**config.mk**
```make
export PLATFORM = ihp-sg13g2
export DESIGN_NAME = fc_seq_ctrl_flat
export DESIGN_NICKNAME = d
export VERILOG_FILES = /design/src/rtl/fc_seq_ctrl_if.sv /design/src/rtl/fc_seq_ctrl.sv /design/src/flat_wrapper.sv
export SDC_FILE = /design/constraint.sdc
export NUM_CORES = 1
export LEC_CHECK = 0
export BUFFER_PORTS_ARGS = -buffer_cell sg13g2_buf_4
export CORE_ASPECT_RATIO = 0.8
export CORE_MARGIN = 18
export CORE_UTILIZATION = 58
export DETAILED_ROUTE_END_ITERATION = 6
export HOLD_SLACK_MARGIN = 0.08
export MAX_ROUTING_LAYER = Metal4
export PLACE_DENSITY = 0.87
export REMOVE_ABC_BUFFERS = 1
export SLEW_MARGIN = 20
export SYNTH_ARGS = -nofsm -noshare
export SYNTH_HDL_FRONTEND = slang
export SYNTH_SLANG_ARGS = --single-unit
```
**constraint.sdc**
```tcl
create_clock -name i_clk -period 2.9 [get_ports i_clk]
set_input_delay 0.58 -clock i_clk [delete_from_list [all_inputs] [get_ports i_clk]]
set_output_delay 0.58 -clock i_clk [all_outputs]
set_load 0.02 [all_outputs]
```
**src/rtl/fc_seq_ctrl_if.sv**
```systemverilog
// Bundle between fc_seq_ctrl and its neighbours: feature buffer, 3-lane MAC
// and the frame-level decision consumer.
interface fc_seq_ctrl_if #(
    parameter int ADDR_W = 6
);
    logic                 feat_rd;
    logic [ADDR_W-1:0]    feat_addr;
    logic [5:0]           feat_data;
    logic                 mac_clr;
    logic                 mac_en;
    logic [5:0]           mac_lane;
    logic                 mac_done;
    logic signed [9:0]    acc0;
    logic signed [9:0]    acc1;
    // Decision handshake: a transfer happens on a rising edge where vad_valid
    // and vad_ready are both 1; once raised, vad_valid and its payload
    // (vad_flag, vad_score) hold unchanged until that transfer.
    logic                 vad_valid;
    logic                 vad_ready;
    logic                 vad_flag;
    logic signed [10:0]   vad_score;

    modport master (
        output feat_rd, feat_addr, mac_clr, mac_en, mac_lane,
               vad_valid, vad_flag, vad_score,
        input  feat_data, mac_done, acc0, acc1, vad_ready
    );

    modport slave (
        input  feat_rd, feat_addr, mac_clr, mac_en, mac_lane,
               vad_valid, vad_flag, vad_score,
        output feat_data, mac_done, acc0, acc1, vad_ready
    );
endinterface

```
**src/rtl/fc_seq_ctrl.sv**
```systemverilog
// Frame sequencer for the binary FC output layer: clears the MAC, streams
// N_BEATS feature words into it, captures the class sums and hands out a decision.
module fc_seq_ctrl #(
    parameter int N_BEATS = 36,
    parameter int ADDR_W  = 6,
    parameter int TIMEOUT = 8
) (
    input  logic          i_clk,
    input  logic          i_rst_n,
    input  logic          i_start,
    output logic          o_busy,
    output logic          o_err_timeout,
    output logic          o_err_overrun,
    output logic [2:0]    o_state,
    fc_seq_ctrl_if.master bus
);
    localparam int WAIT_W = $clog2(TIMEOUT + 1);

    typedef enum logic [2:0] {
        S_IDLE = 3'd0,
        S_CLR  = 3'd1,
        S_RUN  = 3'd2,
        S_WAIT = 3'd3,
        S_OUT  = 3'd4
    } state_t;

    state_t              r_state;
    state_t              w_state_nxt;
    logic [ADDR_W-1:0]   r_beat;
    logic [ADDR_W-1:0]   w_beat_nxt;
    logic [WAIT_W-1:0]   r_wait;
    logic [WAIT_W-1:0]   w_wait_nxt;
    logic                r_mac_en;
    logic signed [9:0]   r_acc0;
    logic signed [9:0]   r_acc1;
    logic                r_err_timeout;
    logic                r_err_overrun;
    logic                w_feat_rd;
    logic                w_capture;
    logic                w_set_timeout;
    logic                w_accept;

    assign w_accept = (r_state == S_IDLE) && i_start;

    always_comb begin
        w_state_nxt   = r_state;
        w_beat_nxt    = r_beat;
        w_wait_nxt    = r_wait;
        w_feat_rd     = 1'b0;
        w_capture     = 1'b0;
        w_set_timeout = 1'b0;
        case (r_state)
            S_IDLE: begin
                if (i_start) w_state_nxt = S_CLR;
            end
            S_CLR: begin
                w_beat_nxt  = '0;
                w_state_nxt = S_RUN;
            end
            S_RUN: begin
                w_feat_rd = 1'b1;
                if (r_beat == ADDR_W'(N_BEATS - 1)) begin
                    w_wait_nxt  = '0;
                    w_state_nxt = S_WAIT;
                end else begin
                    w_beat_nxt = r_beat + ADDR_W'(1);
                end
            end
            S_WAIT: begin
                // mac_done wins over the timeout on the last allowed cycle
                if (bus.mac_done) begin
                    w_capture   = 1'b1;
                    w_state_nxt = S_OUT;
                end else if (r_wait == WAIT_W'(TIMEOUT - 1)) begin
                    w_set_timeout = 1'b1;
                    w_state_nxt   = S_IDLE;
                end else begin
                    w_wait_nxt = r_wait + WAIT_W'(1);
                end
            end
            S_OUT: begin
                if (bus.vad_ready) w_state_nxt = S_IDLE;
            end
            default: w_state_nxt = S_IDLE;
        endcase
    end

    always_ff @(posedge i_clk) begin
        if (!i_rst_n) begin
            r_state       <= S_IDLE;
            r_beat        <= '0;
            r_wait        <= '0;
            r_mac_en      <= 1'b0;
            r_acc0        <= '0;
            r_acc1        <= '0;
            r_err_timeout <= 1'b0;
            r_err_overrun <= 1'b0;
        end else begin
            r_state  <= w_state_nxt;
            r_beat   <= w_beat_nxt;
            r_wait   <= w_wait_nxt;
            r_mac_en <= w_feat_rd;
            if (w_capture) begin
                r_acc0 <= bus.acc0;
                r_acc1 <= bus.acc1;
            end
            if (w_accept) begin
                r_err_timeout <= 1'b0;
                r_err_overrun <= 1'b0;
            end else begin
                if (w_set_timeout) r_err_timeout <= 1'b1;
                if (i_start) r_err_overrun <= 1'b1;
            end
        end
    end

    // Buffer read data lands one cycle after the strobe, aligned with r_mac_en
    assign bus.feat_rd   = w_feat_rd;
    assign bus.feat_addr = w_feat_rd ? r_beat : '0;
    assign bus.mac_clr   = (r_state == S_CLR);
    assign bus.mac_en    = r_mac_en;
    assign bus.mac_lane  = r_mac_en ? bus.feat_data : 6'd0;
    assign bus.vad_valid = (r_state == S_OUT);
    assign bus.vad_score = {r_acc1[9], r_acc1} - {r_acc0[9], r_acc0};
    assign bus.vad_flag  = (r_acc1 > r_acc0);

    assign o_busy        = (r_state != S_IDLE);
    assign o_err_timeout = r_err_timeout;
    assign o_err_overrun = r_err_overrun;
    assign o_state       = r_state;
endmodule
```
**src/flat_wrapper.sv**
```systemverilog
// flat-port wrapper written by rule: the top's interface ports become plain ports
module fc_seq_ctrl_flat 
#(
    parameter int N_BEATS = 36,
    parameter int ADDR_W  = 6,
    parameter int TIMEOUT = 8
)
  (i_clk, i_rst_n, i_start, o_busy, o_err_timeout, o_err_overrun, o_state, bus_feat_rd, bus_feat_addr, bus_mac_clr, bus_mac_en, bus_mac_lane, bus_vad_valid, bus_vad_flag, bus_vad_score, bus_feat_data, bus_mac_done, bus_acc0, bus_acc1, bus_vad_ready);
  fc_seq_ctrl_if #(.ADDR_W(ADDR_W)) bus_i ();
  input  logic i_clk;
  input  logic i_rst_n;
  input  logic i_start;
  output logic o_busy;
  output logic o_err_timeout;
  output logic o_err_overrun;
  output logic [2:0] o_state;
  output wire logic [$bits(bus_i.feat_rd)-1:0] bus_feat_rd;
  output wire logic [$bits(bus_i.feat_addr)-1:0] bus_feat_addr;
  output wire logic [$bits(bus_i.mac_clr)-1:0] bus_mac_clr;
  output wire logic [$bits(bus_i.mac_en)-1:0] bus_mac_en;
  output wire logic [$bits(bus_i.mac_lane)-1:0] bus_mac_lane;
  output wire logic [$bits(bus_i.vad_valid)-1:0] bus_vad_valid;
  output wire logic [$bits(bus_i.vad_flag)-1:0] bus_vad_flag;
  output wire logic [$bits(bus_i.vad_score)-1:0] bus_vad_score;
  input wire logic [$bits(bus_i.feat_data)-1:0] bus_feat_data;
  input wire logic [$bits(bus_i.mac_done)-1:0] bus_mac_done;
  input wire logic [$bits(bus_i.acc0)-1:0] bus_acc0;
  input wire logic [$bits(bus_i.acc1)-1:0] bus_acc1;
  input wire logic [$bits(bus_i.vad_ready)-1:0] bus_vad_ready;
  assign bus_feat_rd = bus_i.feat_rd;
  assign bus_feat_addr = bus_i.feat_addr;
  assign bus_mac_clr = bus_i.mac_clr;
  assign bus_mac_en = bus_i.mac_en;
  assign bus_mac_lane = bus_i.mac_lane;
  assign bus_vad_valid = bus_i.vad_valid;
  assign bus_vad_flag = bus_i.vad_flag;
  assign bus_vad_score = bus_i.vad_score;
  assign bus_i.feat_data = bus_feat_data;
  assign bus_i.mac_done = bus_mac_done;
  assign bus_i.acc0 = bus_acc0;
  assign bus_i.acc1 = bus_acc1;
  assign bus_i.vad_ready = bus_vad_ready;
  fc_seq_ctrl #(.N_BEATS(N_BEATS), .ADDR_W(ADDR_W), .TIMEOUT(TIMEOUT)) u_core (.i_clk(i_clk), .i_rst_n(i_rst_n), .i_start(i_start), .o_busy(o_busy), .o_err_timeout(o_err_timeout), .o_err_overrun(o_err_overrun), .o_state(o_state), .bus(bus_i));
endmodule
```
# Yosys cells after proc, flatten, opt, wreduce, memory -nomap -nowiden
# Cells that the tools add are included.
# Widths: inputs -> output; s select.
[word_totals]
reg_bits = 36
inputBits = 31
output_inout_bits = 34
[op_classes]
n_addsub = 3
magnitude_cmp = 1
n_eq_ne = 13
mux = 20
bitwise = 1
n_reduce_logical = 9
[ops]
columns = ["op", "n"]
rows = [
  ["$mux 6", 3],
  ["$mux 3", 5],
  ["$pmux 3 s5", 1],
  ["$mux 4", 3],
  ["$pmux 6 s2", 1],
  ["$sub 10x10->11", 1],
  ["$gt 10x10->1", 1],
  ["$ne 2x2->1 const B", 4],
  ["$pmux 4 s2", 1],
  ["$reduce_and 4->1", 2],
  ["$add 6x1->6 const B", 1],
  ["$eq 3x2->1 const B", 2],
  ["$eq 6x6->1 const B", 1],
  ["$mux 1", 6],
  ["$add 4x1->4 const B", 1],
  ["$eq 4x3->1 const B", 1],
  ["$ne 2x1->1 const B", 2],
  ["$reduce_bool 2->1", 2],
  ["$eq 3x1->1 const B", 1],
  ["$eq 3x3->1 const B", 1],
  ["$logic_not 3->1", 1],
  ["$ne 3x2->1 const B", 1],
  ["$reduce_bool 3->1", 1],
  ["$reduce_and 2->1", 1],
  ["other kinds (3)", 3],
]

# Longest topological paths before layout
# Gate-level depths: netlist of run 1.
[depth]
word_depth = 4
depth_mapped = 8

# Worst setup path before layout of run 1
# Ideal clock, no wire load.
[synth_timing]
kind = "reg2out"
start = "register u_core.r_acc0[0]"
end = "output bus_vad_score[9]"
t_arrival_ns = 1.240
t_required_ns = 2.320
setup_slack_ns = 1.080
stages_incl_launch_ff = 7
path_buffers = 0
path_cell_list = "dfrbpq_1 nor2b_2 o21ai_1 a221oi_1 a221oi_1 nor4_2 xnor2_1"
[synth_via]
elab_chain_len = 1
[synth_lines]
columns = ["element", "line_no", "rtl"]
rows = [
  ["start: declaration", "fc_seq_ctrl.sv:34", "logic signed [9:0] r_acc0;"],
  ["start signal: assignment", "fc_seq_ctrl.sv:104", "r_acc0 <= bus.acc0;"],
  ["$sub 10x10->11", "fc_seq_ctrl.sv:124", "assign bus.vad_score = {r_acc1[9], r_acc1} - {r_acc0[9], r_acc0};"],
  ["end: declaration", "flat_wrapper.sv:24", "output wire logic [$bits(bus_i.vad_score)-1:0] bus_vad_score;"],
]
# Every way passes these cells.

# Final worst setup path of run 1
# Ends and elaborated chain as after synthesis.

==> impl_metrics.env, run 1 <==
export IMPL_status="completed"
export IMPL_cts_setup_buffers=0
export IMPL_rsz0062_at_grt="no"
export IMPL_clockBufferDepth=2
export IMPL_period_share_pct=79.20
export IMPL_io_pins=65
export IMPL_routed_wl_um=7973
export IMPL_max_clock_freq_mhz=435.4
export IMPL_dr_wl_metal3_um=3769
export IMPL_cts_num_sinks=36
export IMPL_cts_root_buf="buf_4"
export IMPL_finClkSkew_ns=0.007033
export IMPL_dr_wl_metal4_um=56
export IMPL_grt_pass1_vias=2153
export IMPL_seq_area_frac_synth_pct=43.16
export IMPL_synth_common_cells="37 x and2_1, 36 x dfrbpq_1, 25 x o21ai_1"
export IMPL_finalSetupViolations=0
export IMPL_drive_above_1_share_pct=20.21
export IMPL_comb_power_share_pct=13.1
export IMPL_cp_data_required_time_ns=2.32
export IMPL_p_clk_share_pct=22.2
export IMPL_post_drt_wl_per_cell_um=20.93
export IMPL_dp_slack_ns=0.8476
export IMPL_place_gp_congestion=0.6888
export IMPL_wl_metal2_um=4147
export IMPL_post_synth_instance_area_um2=4086
export IMPL_synth_cells=267
export IMPL_htreeDepth=3
export IMPL_yosysTopAreaCellShare_pct=43.16
export IMPL_yosys_most_used_dff="dfrbpq_1"
export IMPL_grt_pass1_wl_um=13050
export IMPL_swShare_pct=18.21
export IMPL_maxSlewHeadroom_pct=83.19
export IMPL_io_buffers=64
export IMPL_n_antenna_cell=0
export IMPL_drv_fanout=0
export IMPL_worstMarginPinSlew_ns=0.4216
export IMPL_dpl_hpwl_um=6640
export IMPL_fin_nets=410
export IMPL_synth_area_top_cells="dfrbpq_1 43%, and2_1 8.2%, mux2_1 7.5%, o21ai_1 5.6%, xnor2_1 4.6%"
export IMPL_max_cap_violations=0
export IMPL_worstHoldPathCells=2
export IMPL_power_mw=1.068
export IMPL_top_layer_used="Metal4"
export IMPL_vias=2011
export IMPL_synth_most_common_cell="and2_1"
export IMPL_drtIter0Drc=72
export IMPL_critPathKind="reg -> out"
export IMPL_antenna_left=0
export IMPL_dieHeight_um=111.1
export IMPL_seq_power_share_pct=64.7
export IMPL_die_area_um2=14420
export IMPL_hold_viol_final=0
export IMPL_track_usage_pct=11.14
export IMPL_netSwitchingPower_uw=194.5
export IMPL_cts_tree="done"
export IMPL_internal_power_uw=873.3
export IMPL_syn2layout_area_growth_pct=33.04
export IMPL_numCtsBuffers=9
export IMPL_rows=19
export IMPL_path_max_fanout=6
export IMPL_layout_setup_ws_ns=0.6032
export IMPL_coreArea_um2=6722
export IMPL_min_period_ns=2.297
export IMPL_yosysUniqueCellTypes=27
export IMPL_p_per_area_nw_per_um2=196.4
export IMPL_ctsResizeCount=0
export IMPL_overflow=0
export IMPL_antenna_found_initial=0
export IMPL_die_w_um=129.8
export IMPL_leakage_nw=120.0
export IMPL_final_setup_tns_ns=0
export IMPL_drc=0
export IMPL_synth_largest_area_cell="dfrbpq_1"
export IMPL_yosys_warnings=1
export IMPL_first_pass_iters=4
export IMPL_hold_path_class="reg -> reg"
export IMPL_worstPathArrival_ns=1.72
export IMPL_drv_slew=0
export IMPL_end_kind="primary output"
export IMPL_placed_cells=368
export IMPL_floorplan_initialDensity_pct=60.78
export IMPL_avgSynthCellArea_um2=15.30
export IMPL_r2r_cells=7
export IMPL_startpoint_type="flip-flop"
export IMPL_grt_start_max_net_pins=9
export IMPL_ir_drop_v=0.001398
export IMPL_final_cells=381
export IMPL_path_clk_slew_ns=0.04
export IMPL_vias_per_cell=5.278
export IMPL_well_tap_count=0
export IMPL_r2r_slack_ns=1.42
export IMPL_ctsHoldBuffers=0
export IMPL_clk_latency_ns=0.22
export IMPL_synth_seq_cells=36
-- metal layers --
layer,global-route usage [%],vias up
Metal2,19.45,886
Metal1,-,1115
Metal4,0,0
Metal3,13.19,10
Metal5,-,-
-- final timing paths --
path / from / end
worst max-delay path: u_core.r_acc0[0] / bus_vad_score[9]
worst min-delay path: u_core.r_wait[3] / u_core.r_wait[3]
worst max register to register: u_core.o_state[0] / u_core.r_acc0[8]
worst min register to register: u_core.r_wait[3] / u_core.r_wait[3]
-- cells by family after synthesis --
| group | after synthesis | synth area share (%) |
|---|---|---|
| other | 1 | 0.1776 |
| AND/OR/NAND/NOR | 123 | 26.82 |
| AO/OA/AOI/OAI | 50 | 12.08 |
| XOR/XNOR | 19 | 6.750 |
| flip-flops | 36 | 43.16 |
| multiplexers | 18 | 8.038 |
| buffers and inverters | 20 | 2.975 |
-- power by group through the flow --
stage,logic (mW),clock network (mW),registers (mW)
5_1_grt,0.153,0.260,0.692
2_1_floorplan,0.0663,0,0.701
4_1_cts,0.140,0.239,0.691
6_report,0.140,0.237,0.691
3_3_place_gp,0.138,0,0.699
3_5_place_dp,0.140,0,0.700
-- cell type report --
class / instances / area (um2)
multi-input cells: 210 / 2194
clock buffers: 9 / 130.6
inverters: 13 / 70.76
repair buffers: 73 / 994.3
fillers: 280 / 1286
flip-flops and latches: 36 / 1764
tie cells: 36 / 261.3
clock inverters: 4 / 21.77
-- placed cells by master (no fill, tap or decap), drive strengths merged --
cell type	count
o21ai	25
dfrbpq	36
nand4	3
and2	37
nor2	20
buf	82
nand2b	12
nand3b	2
nand3	6
nor2b	15
xor2	6
nor4	2
a21o	2
a21oi	15
a22oi	3
mux2	18
tiehi	36
a221oi	5
and3	2
xnor2	13
nand2	14
nor3	5
or2	5
inv	17
-- state kept, by name (all words and copies together), names as in the netlist --
| name | cells |
|---|---|
| u_core.r_acc1 | 10 |
| u_core.o_err_timeout | 1 |
| u_core.o_state | 3 |
| u_core.r_acc0 | 10 |
| u_core.r_wait | 4 |
| u_core.bus.mac_en | 1 |
| u_core.o_err_overrun | 1 |
| u_core.r_beat | 6 |
-- critical path, cell delays in order, from the launching register on --
cell and delay [ns]:
dfrbpq_1 0.21, nor2b_2 0.14, o21ai_1 0.16, a221oi_1 0.41, a221oi_1 0.18, nor4_2 0.15, xnor2_1 0.12, buf_4 0.12
-- stage by stage --
step                      hold slack (ns)  cell area, um2  util [%]
final                              0.2950            5436     80.86
after global routing               0.3118            5436     80.86
after CTS                          0.2925            5436     80.86
after floorplan                    0.2616            4289         -
after global placement             0.2775            5284     78.60
after detailed placement           0.2811            5284     78.60
Note: power is estimated with default switching activity, not from simulation.
==> run 2, diff against run 1 <==
--- a/config.mk
+++ b/config.mk
@@ -8,11 +8,11 @@
 export BUFFER_PORTS_ARGS = -buffer_cell sg13g2_buf_4
 export CORE_ASPECT_RATIO = 0.8
 export CORE_MARGIN = 18
-export CORE_UTILIZATION = 58
+export CORE_UTILIZATION = 49
 export DETAILED_ROUTE_END_ITERATION = 6
 export HOLD_SLACK_MARGIN = 0.08
 export MAX_ROUTING_LAYER = Metal4
-export PLACE_DENSITY = 0.87
+export PLACE_DENSITY = 0.78
 export REMOVE_ABC_BUFFERS = 1
 export SLEW_MARGIN = 20
 export SYNTH_ARGS = -nofsm -noshare
==> constraint.sdc (replaced) <==
create_clock -name i_clk -period 1.91 [get_ports i_clk]
set_input_delay 0.382 -clock i_clk [delete_from_list [all_inputs] [get_ports i_clk]]
set_output_delay 0.382 -clock i_clk [all_outputs]
set_load 0.02 [all_outputs]
==> impl_metrics.env, run 2 (synthesis gave the netlist of run 1 again) <==
export IMPL_status="completed"
export IMPL_n_antenna_cell=0
export IMPL_cts_root_buf="buf_4"
export IMPL_worstPathArrival_ns=1.45
export IMPL_syn2layout_area_growth_pct=34.46
export IMPL_hold_viol_final=0
export IMPL_max_cap_violations=0
export IMPL_first_pass_iters=4
export IMPL_placed_cells=368
export IMPL_cts_num_sinks=36
export IMPL_antenna_found_initial=0
export IMPL_crit_chain="nor2b_1 -> a221oi_1 -> buf_2 -> buf_2 -> o21ai_1 -> nand3_1 -> xnor2_1 -> buf_4"
export IMPL_finalInstanceArea_um2=5494
export IMPL_antenna_left=0
export IMPL_startpoint_type="flip-flop"
export IMPL_drtIter0Drc=81
export IMPL_clk_latency_ns=0.22
export IMPL_final_common_cell="buf_4"
export IMPL_end_kind="primary output"
export IMPL_path_clk_slew_ns=0.04
export IMPL_worstMarginPinSlew_ns=0.2841
export IMPL_drv_slew=0
export IMPL_cp_data_required_time_ns=1.53
export IMPL_path_delay_family="buffers and inverters"
export IMPL_critPathKind="reg -> out"
export IMPL_overflow=0
export IMPL_dieHeight_um=117.7
export IMPL_io_buffers=64
export IMPL_floorplan_initialDensity_pct=50.58
export IMPL_place_gp_congestion=0.6804
export IMPL_fin_nets=416
export IMPL_drv_fanout=0
export IMPL_dp_slack_ns=0.1945
export IMPL_power_mw=1.610
export IMPL_critPathSlowestCell="dfrbpq_1"
export IMPL_coreArea_um2=8078
export IMPL_max_clock_freq_mhz=546.4
export IMPL_finClkSkew_ns=0.005508
export IMPL_vias_per_cell=5.258
export IMPL_numCtsBuffers=9
export IMPL_holdWs_ns=0.2942
export IMPL_top_regs="u_core.r_acc0 (10), u_core.r_acc1 (10), u_core.r_beat (6)"
export IMPL_die_w_um=138.1
export IMPL_grt_start_max_net_pins=9
export IMPL_finalSetupViolations=0
export IMPL_placed_cell_area_um2=5284
export IMPL_max_stage_delay_ns=0.23
export IMPL_htreeDepth=3
export IMPL_maxSlewHeadroom_pct=88.67
export IMPL_dpl_hpwl_um=6537
export IMPL_path_buf_inv=3
export IMPL_clockBufferDepth=2
export IMPL_final_cells=387
export IMPL_period_share_pct=95.82
export IMPL_well_tap_count=0
export IMPL_vias=2035
export IMPL_grt_pass1_vias=2130
export IMPL_drive_above_1_share_pct=21.45
export IMPL_routed_wl_um=7967
export IMPL_die_area_um2=16250
export IMPL_layout_setup_ws_ns=0.07986
export IMPL_rsz0062_at_grt="yes"
export IMPL_path_max_fanout=4
export IMPL_leakage_nw=193.1
export IMPL_track_usage_pct=9.780
export IMPL_hold_path_class="reg -> reg"
export IMPL_grt_pass1_wl_um=12920
export IMPL_cts_tree="done"
export IMPL_rows=21
export IMPL_final_cell_mix="73 x buf_4, 37 x and2_1, 36 x tiehi"
export IMPL_min_period_ns=1.830
export IMPL_io_pins=65
export IMPL_post_drt_wl_per_cell_um=20.59
export IMPL_ir_drop_v=0.004110
export IMPL_p_per_area_nw_per_um2=293.1
export IMPL_timing_critical_path_mode_cell="buf_2"
export IMPL_drc=0
==> run 2: area by class of cell <==
class                   count  area, um2
fillers                   419       2584
multi-input cells         210       2201
flip-flops and latches     36       1767
repair buffers             79       1041
tie cells                  36      261.3
clock buffers               9      130.6
inverters                  13      70.76
clock inverters             4      21.77
==> run 2: timing repair <==
action,4_1_cts,5_1_grt
pin swaps,2,9
setup buffers,3,3
setup endpoints to repair,4,6
hold buffers,0,0
resized for setup,0,5
==> run 2: worst paths after layout <==
path	from	slack, ns	cells after the start	to
max reg2reg	u_core.o_state[0]	0.52	6	u_core.r_acc0[2]
min reg2reg	u_core.o_err_overrun	0.29	2	u_core.o_err_overrun
max	u_core.r_acc1[2]	0.08	8	bus_vad_score[7]
min	u_core.o_err_overrun	0.29	2	u_core.o_err_overrun
==> run 2: through the flow <==
step           utilization, %  TNS (ns)
2_1_floorplan               -         0
3_3_place_gp            65.41         0
3_5_place_dp            65.41         0
4_1_cts                 67.59         0
5_1_grt                 68.01  -0.05252
6_report                68.01         0
==> run 2: tightest hold or removal path, stage by stage (launching register included) <==
cell and delay [ns]:
dfrbpq_1 0.18, inv_1 0.03, a21oi_1 0.05
==> run 2: routing by layer <==
| layer | wire (um) | part of all wire, % | track usage [%] | up-vias |
|---|---|---|---|---|
| Metal1 | - | - | - | 1134 |
| Metal2 | 4197 | 53 | 16.90 | 873 |
| Metal3 | 3659 | 46 | 11.74 | 28 |
| Metal4 | 110 | 1.4 | 0 | 0 |
| Metal5 | 0 | 0 | - | - |
==> run 2: power breakdown <==
part           switching [mW]  internal (mW)
logic                   0.104          0.111
registers              0.0119           1.04
clock network           0.167          0.179
total                   0.282           1.33
==> run 3, diff against run 2 <==
--- a/config.mk
+++ b/config.mk
@@ -5,10 +5,11 @@
 export SDC_FILE = /design/constraint.sdc
 export NUM_CORES = 1
 export LEC_CHECK = 0
+export ABC_AREA = 1
 export BUFFER_PORTS_ARGS = -buffer_cell sg13g2_buf_4
 export CORE_ASPECT_RATIO = 0.8
 export CORE_MARGIN = 18
-export CORE_UTILIZATION = 49
+export CORE_UTILIZATION = 48
 export DETAILED_ROUTE_END_ITERATION = 6
 export HOLD_SLACK_MARGIN = 0.08
 export MAX_ROUTING_LAYER = Metal4
==> impl_metrics.env, run 3 <==
export IMPL_cts_setup_buffers=0
export IMPL_routed_wl_um=7267
export IMPL_internal_power_mw=1.617
export IMPL_clk_latency_ns=0.22
export IMPL_syn2layout_area_growth_pct=35.99
export IMPL_final_setup_tns_ns=0
export IMPL_worstMarginPinSlew_ns=0.2393
export IMPL_place_gp_congestion=0.5734
export IMPL_grt_pass1_vias=2068
export IMPL_worstPathArrival_ns=1.35
export IMPL_fillers=402
export IMPL_dieHeight_um=115.1
export IMPL_startpoint_type="flip-flop"
export IMPL_ctsResizeCount=0
export IMPL_swShare_pct=27.17
export IMPL_io_pins=65
export IMPL_io_buffers=64
export IMPL_floorplan_initialDensity_pct=50.49
export IMPL_avgSynthCellArea_um2=13.86
export IMPL_well_tap_count=0
export IMPL_antenna_found_initial=0
export IMPL_track_usage_pct=9.488
export IMPL_critPathKind="reg -> out"
export IMPL_numCtsBuffers=9
export IMPL_synth_area_top_cells="dfrbpq_1 47%, a21oi_1 7.7%, o21ai_1 6.8%, inv_1 6.7%, nor2_1 5.6%"
export IMPL_drtIter0Drc=100
export IMPL_cp_data_required_time_ns=1.53
export IMPL_placed_cell_area_um2=4955
export IMPL_overflow=0
export IMPL_drive_above_1_share_pct=24.68
export IMPL_cts_num_sinks=36
export IMPL_path_clk_slew_ns=0.04
export IMPL_seq_power_share_pct=50.5
export IMPL_ir_drop_v=0.004281
export IMPL_p_per_area_nw_per_um2=434.7
export IMPL_path_max_fanout=3
export IMPL_synth_seq_cells=36
export IMPL_grt_start_max_net_pins=9
export IMPL_cts_tree="done"
export IMPL_post_synth_instance_area_um2=3756
export IMPL_final_cell_mix="73 x buf_4, 50 x inv_1, 36 x dfrbpq_1, 36 x tiehi, 32 x a21oi_1"
export IMPL_yosys_most_used_dff="dfrbpq_1"
export IMPL_first_pass_iters=4
export IMPL_netSwitchingPower_uw=603.2
export IMPL_hold_path_class="reg -> reg"
export IMPL_post_drt_wl_per_cell_um=18.88
export IMPL_vias=1954
export IMPL_n_antenna_cell=0
export IMPL_min_period_ns=1.733
export IMPL_yosysTopAreaCellShare_pct=46.96
export IMPL_antenna_left=0
export IMPL_leakage_nw=173.7
export IMPL_holdWs_ns=0.2820
export IMPL_finClkSkew_ns=0.004879
export IMPL_end_kind="primary output"
export IMPL_synth_most_common_cell="inv_1"
export IMPL_die_w_um=134.9
export IMPL_finalInstanceArea_um2=5108
export IMPL_seq_area_frac_synth_pct=46.96
export IMPL_drv_fanout=0
export IMPL_dp_slack_ns=0.4110
export IMPL_rows=20
export IMPL_synth_common_cells="46 x inv_1, 36 x dfrbpq_1, 32 x a21oi_1"
export IMPL_yosys_warnings=1
export IMPL_dpl_hpwl_um=6095
export IMPL_top_regs="u_core.r_acc0 (10), u_core.r_acc1 (10), u_core.r_beat (6)"
export IMPL_drv_slew=0
export IMPL_yosysUniqueCellTypes=25
export IMPL_rsz0062_at_grt="no"
export IMPL_layout_setup_ws_ns=0.1772
export IMPL_drc=0
export IMPL_vias_per_cell=5.075
export IMPL_clockBufferDepth=2
export IMPL_maxSlewHeadroom_pct=90.46
export IMPL_hold_viol_final=0
export IMPL_r2r_slack_ns=0.56
export IMPL_p_clk_share_pct=16.1
export IMPL_htreeDepth=3
export IMPL_max_cap_violations=0
export IMPL_cts_root_buf="buf_4"
export IMPL_ctsHoldBuffers=0
export IMPL_max_clock_freq_mhz=577.1
export IMPL_comb_power_share_pct=33.3
export IMPL_period_share_pct=90.72
export IMPL_coreArea_um2=7439
export IMPL_synth_largest_area_cell="dfrbpq_1"
export IMPL_grt_pass1_wl_um=11820
export IMPL_fin_nets=414
export IMPL_status="completed"
export IMPL_finalSetupViolations=0
export IMPL_final_common_cell="buf_4"
export IMPL_die_area_um2=15530
export IMPL_synth_cells=271
## run 3: changes by cell type after synthesis, moves of 7 or more
cell	previous run	this run
nor2_1	20	29
inv_1	13	46
nand2b_1	12	5
mux2_1	17	0
nand2_1	14	24
a21oi_1	15	32
nand2_2	0	11
and2_1	37	0
## run 3: metrics by stage
| stage | utilization, % | total power, mW | instances |
|---|---|---|---|
| 3_5_place_dp | 66.61 | 1.883 | 372 |
| 2_1_floorplan | - | 1.549 | 299 |
| 4_1_cts | 68.66 | 2.240 | 385 |
| 5_1_grt | 68.66 | 2.331 | 385 |
| 3_3_place_gp | 66.61 | 1.873 | 372 |
| 6_report | 68.66 | 2.220 | 385 |
## run 3: final timing paths
path / endpoint / start / cells past startpoint
setup / recovery: bus_vad_flag / u_core.r_acc1[2] / 13
hold / removal: u_core.r_beat[5] / u_core.r_beat[5] / 1
setup reg to reg: u_core.r_acc0[2] / u_core.o_state[0] / 9
hold reg to reg: u_core.r_beat[5] / u_core.r_beat[5] / 1
## run 3: power by group through the flow
stage          sequential, mW  clock [mW]  combinational (mW)
2_1_floorplan            1.14           0               0.412
3_3_place_gp             1.13           0               0.739
3_5_place_dp             1.14           0               0.747
4_1_cts                  1.12       0.367               0.751
5_1_grt                  1.13       0.399               0.806
6_report                 1.12       0.358               0.740
## run 3: layout make-up
class | instances | area (um2) | area share (%)
clock buffer | 9 | 130.6 | 2.558
clock inverter | 4 | 21.77 | 0.4263
inverter | 48 | 264.9 | 5.186
multi-input combinational | 179 | 1669 | 32.68
sequential | 36 | 1764 | 34.53
tie | 36 | 261.3 | 5.115
timing repair buffer | 73 | 996.1 | 19.50
## run 3: cell families after synthesis
logic type	synth area share [%]
compound gates	15.22
simple gates	25.36
other cells	0.1932
buf+inv	8.406
xor+xnor	3.865
flops	46.96
## run 3: worst max-delay path, stage by stage (launching register included)
cell and delay, ns:
dfrbpq_1 0.20, xnor2_1 0.14, nor2b_2 0.15, nor2b_2 0.05, nand2_2 0.04, nand3_1 0.10
nand2_2 0.07, nand2_2 0.05, nand2_2 0.04, nand2_2 0.05, nand2_2 0.04, nand2_2 0.06
nor2b_2 0.05, buf_4 0.10
## run 3: routing by layer
layer   GRT usage, %  vias to the layer above  wire length, um
Metal3         10.94                       15             3245
Metal1             -                     1080                -
Metal5             -                        -                0
Metal2         17.00                      859             3947
Metal4             0                        0               74
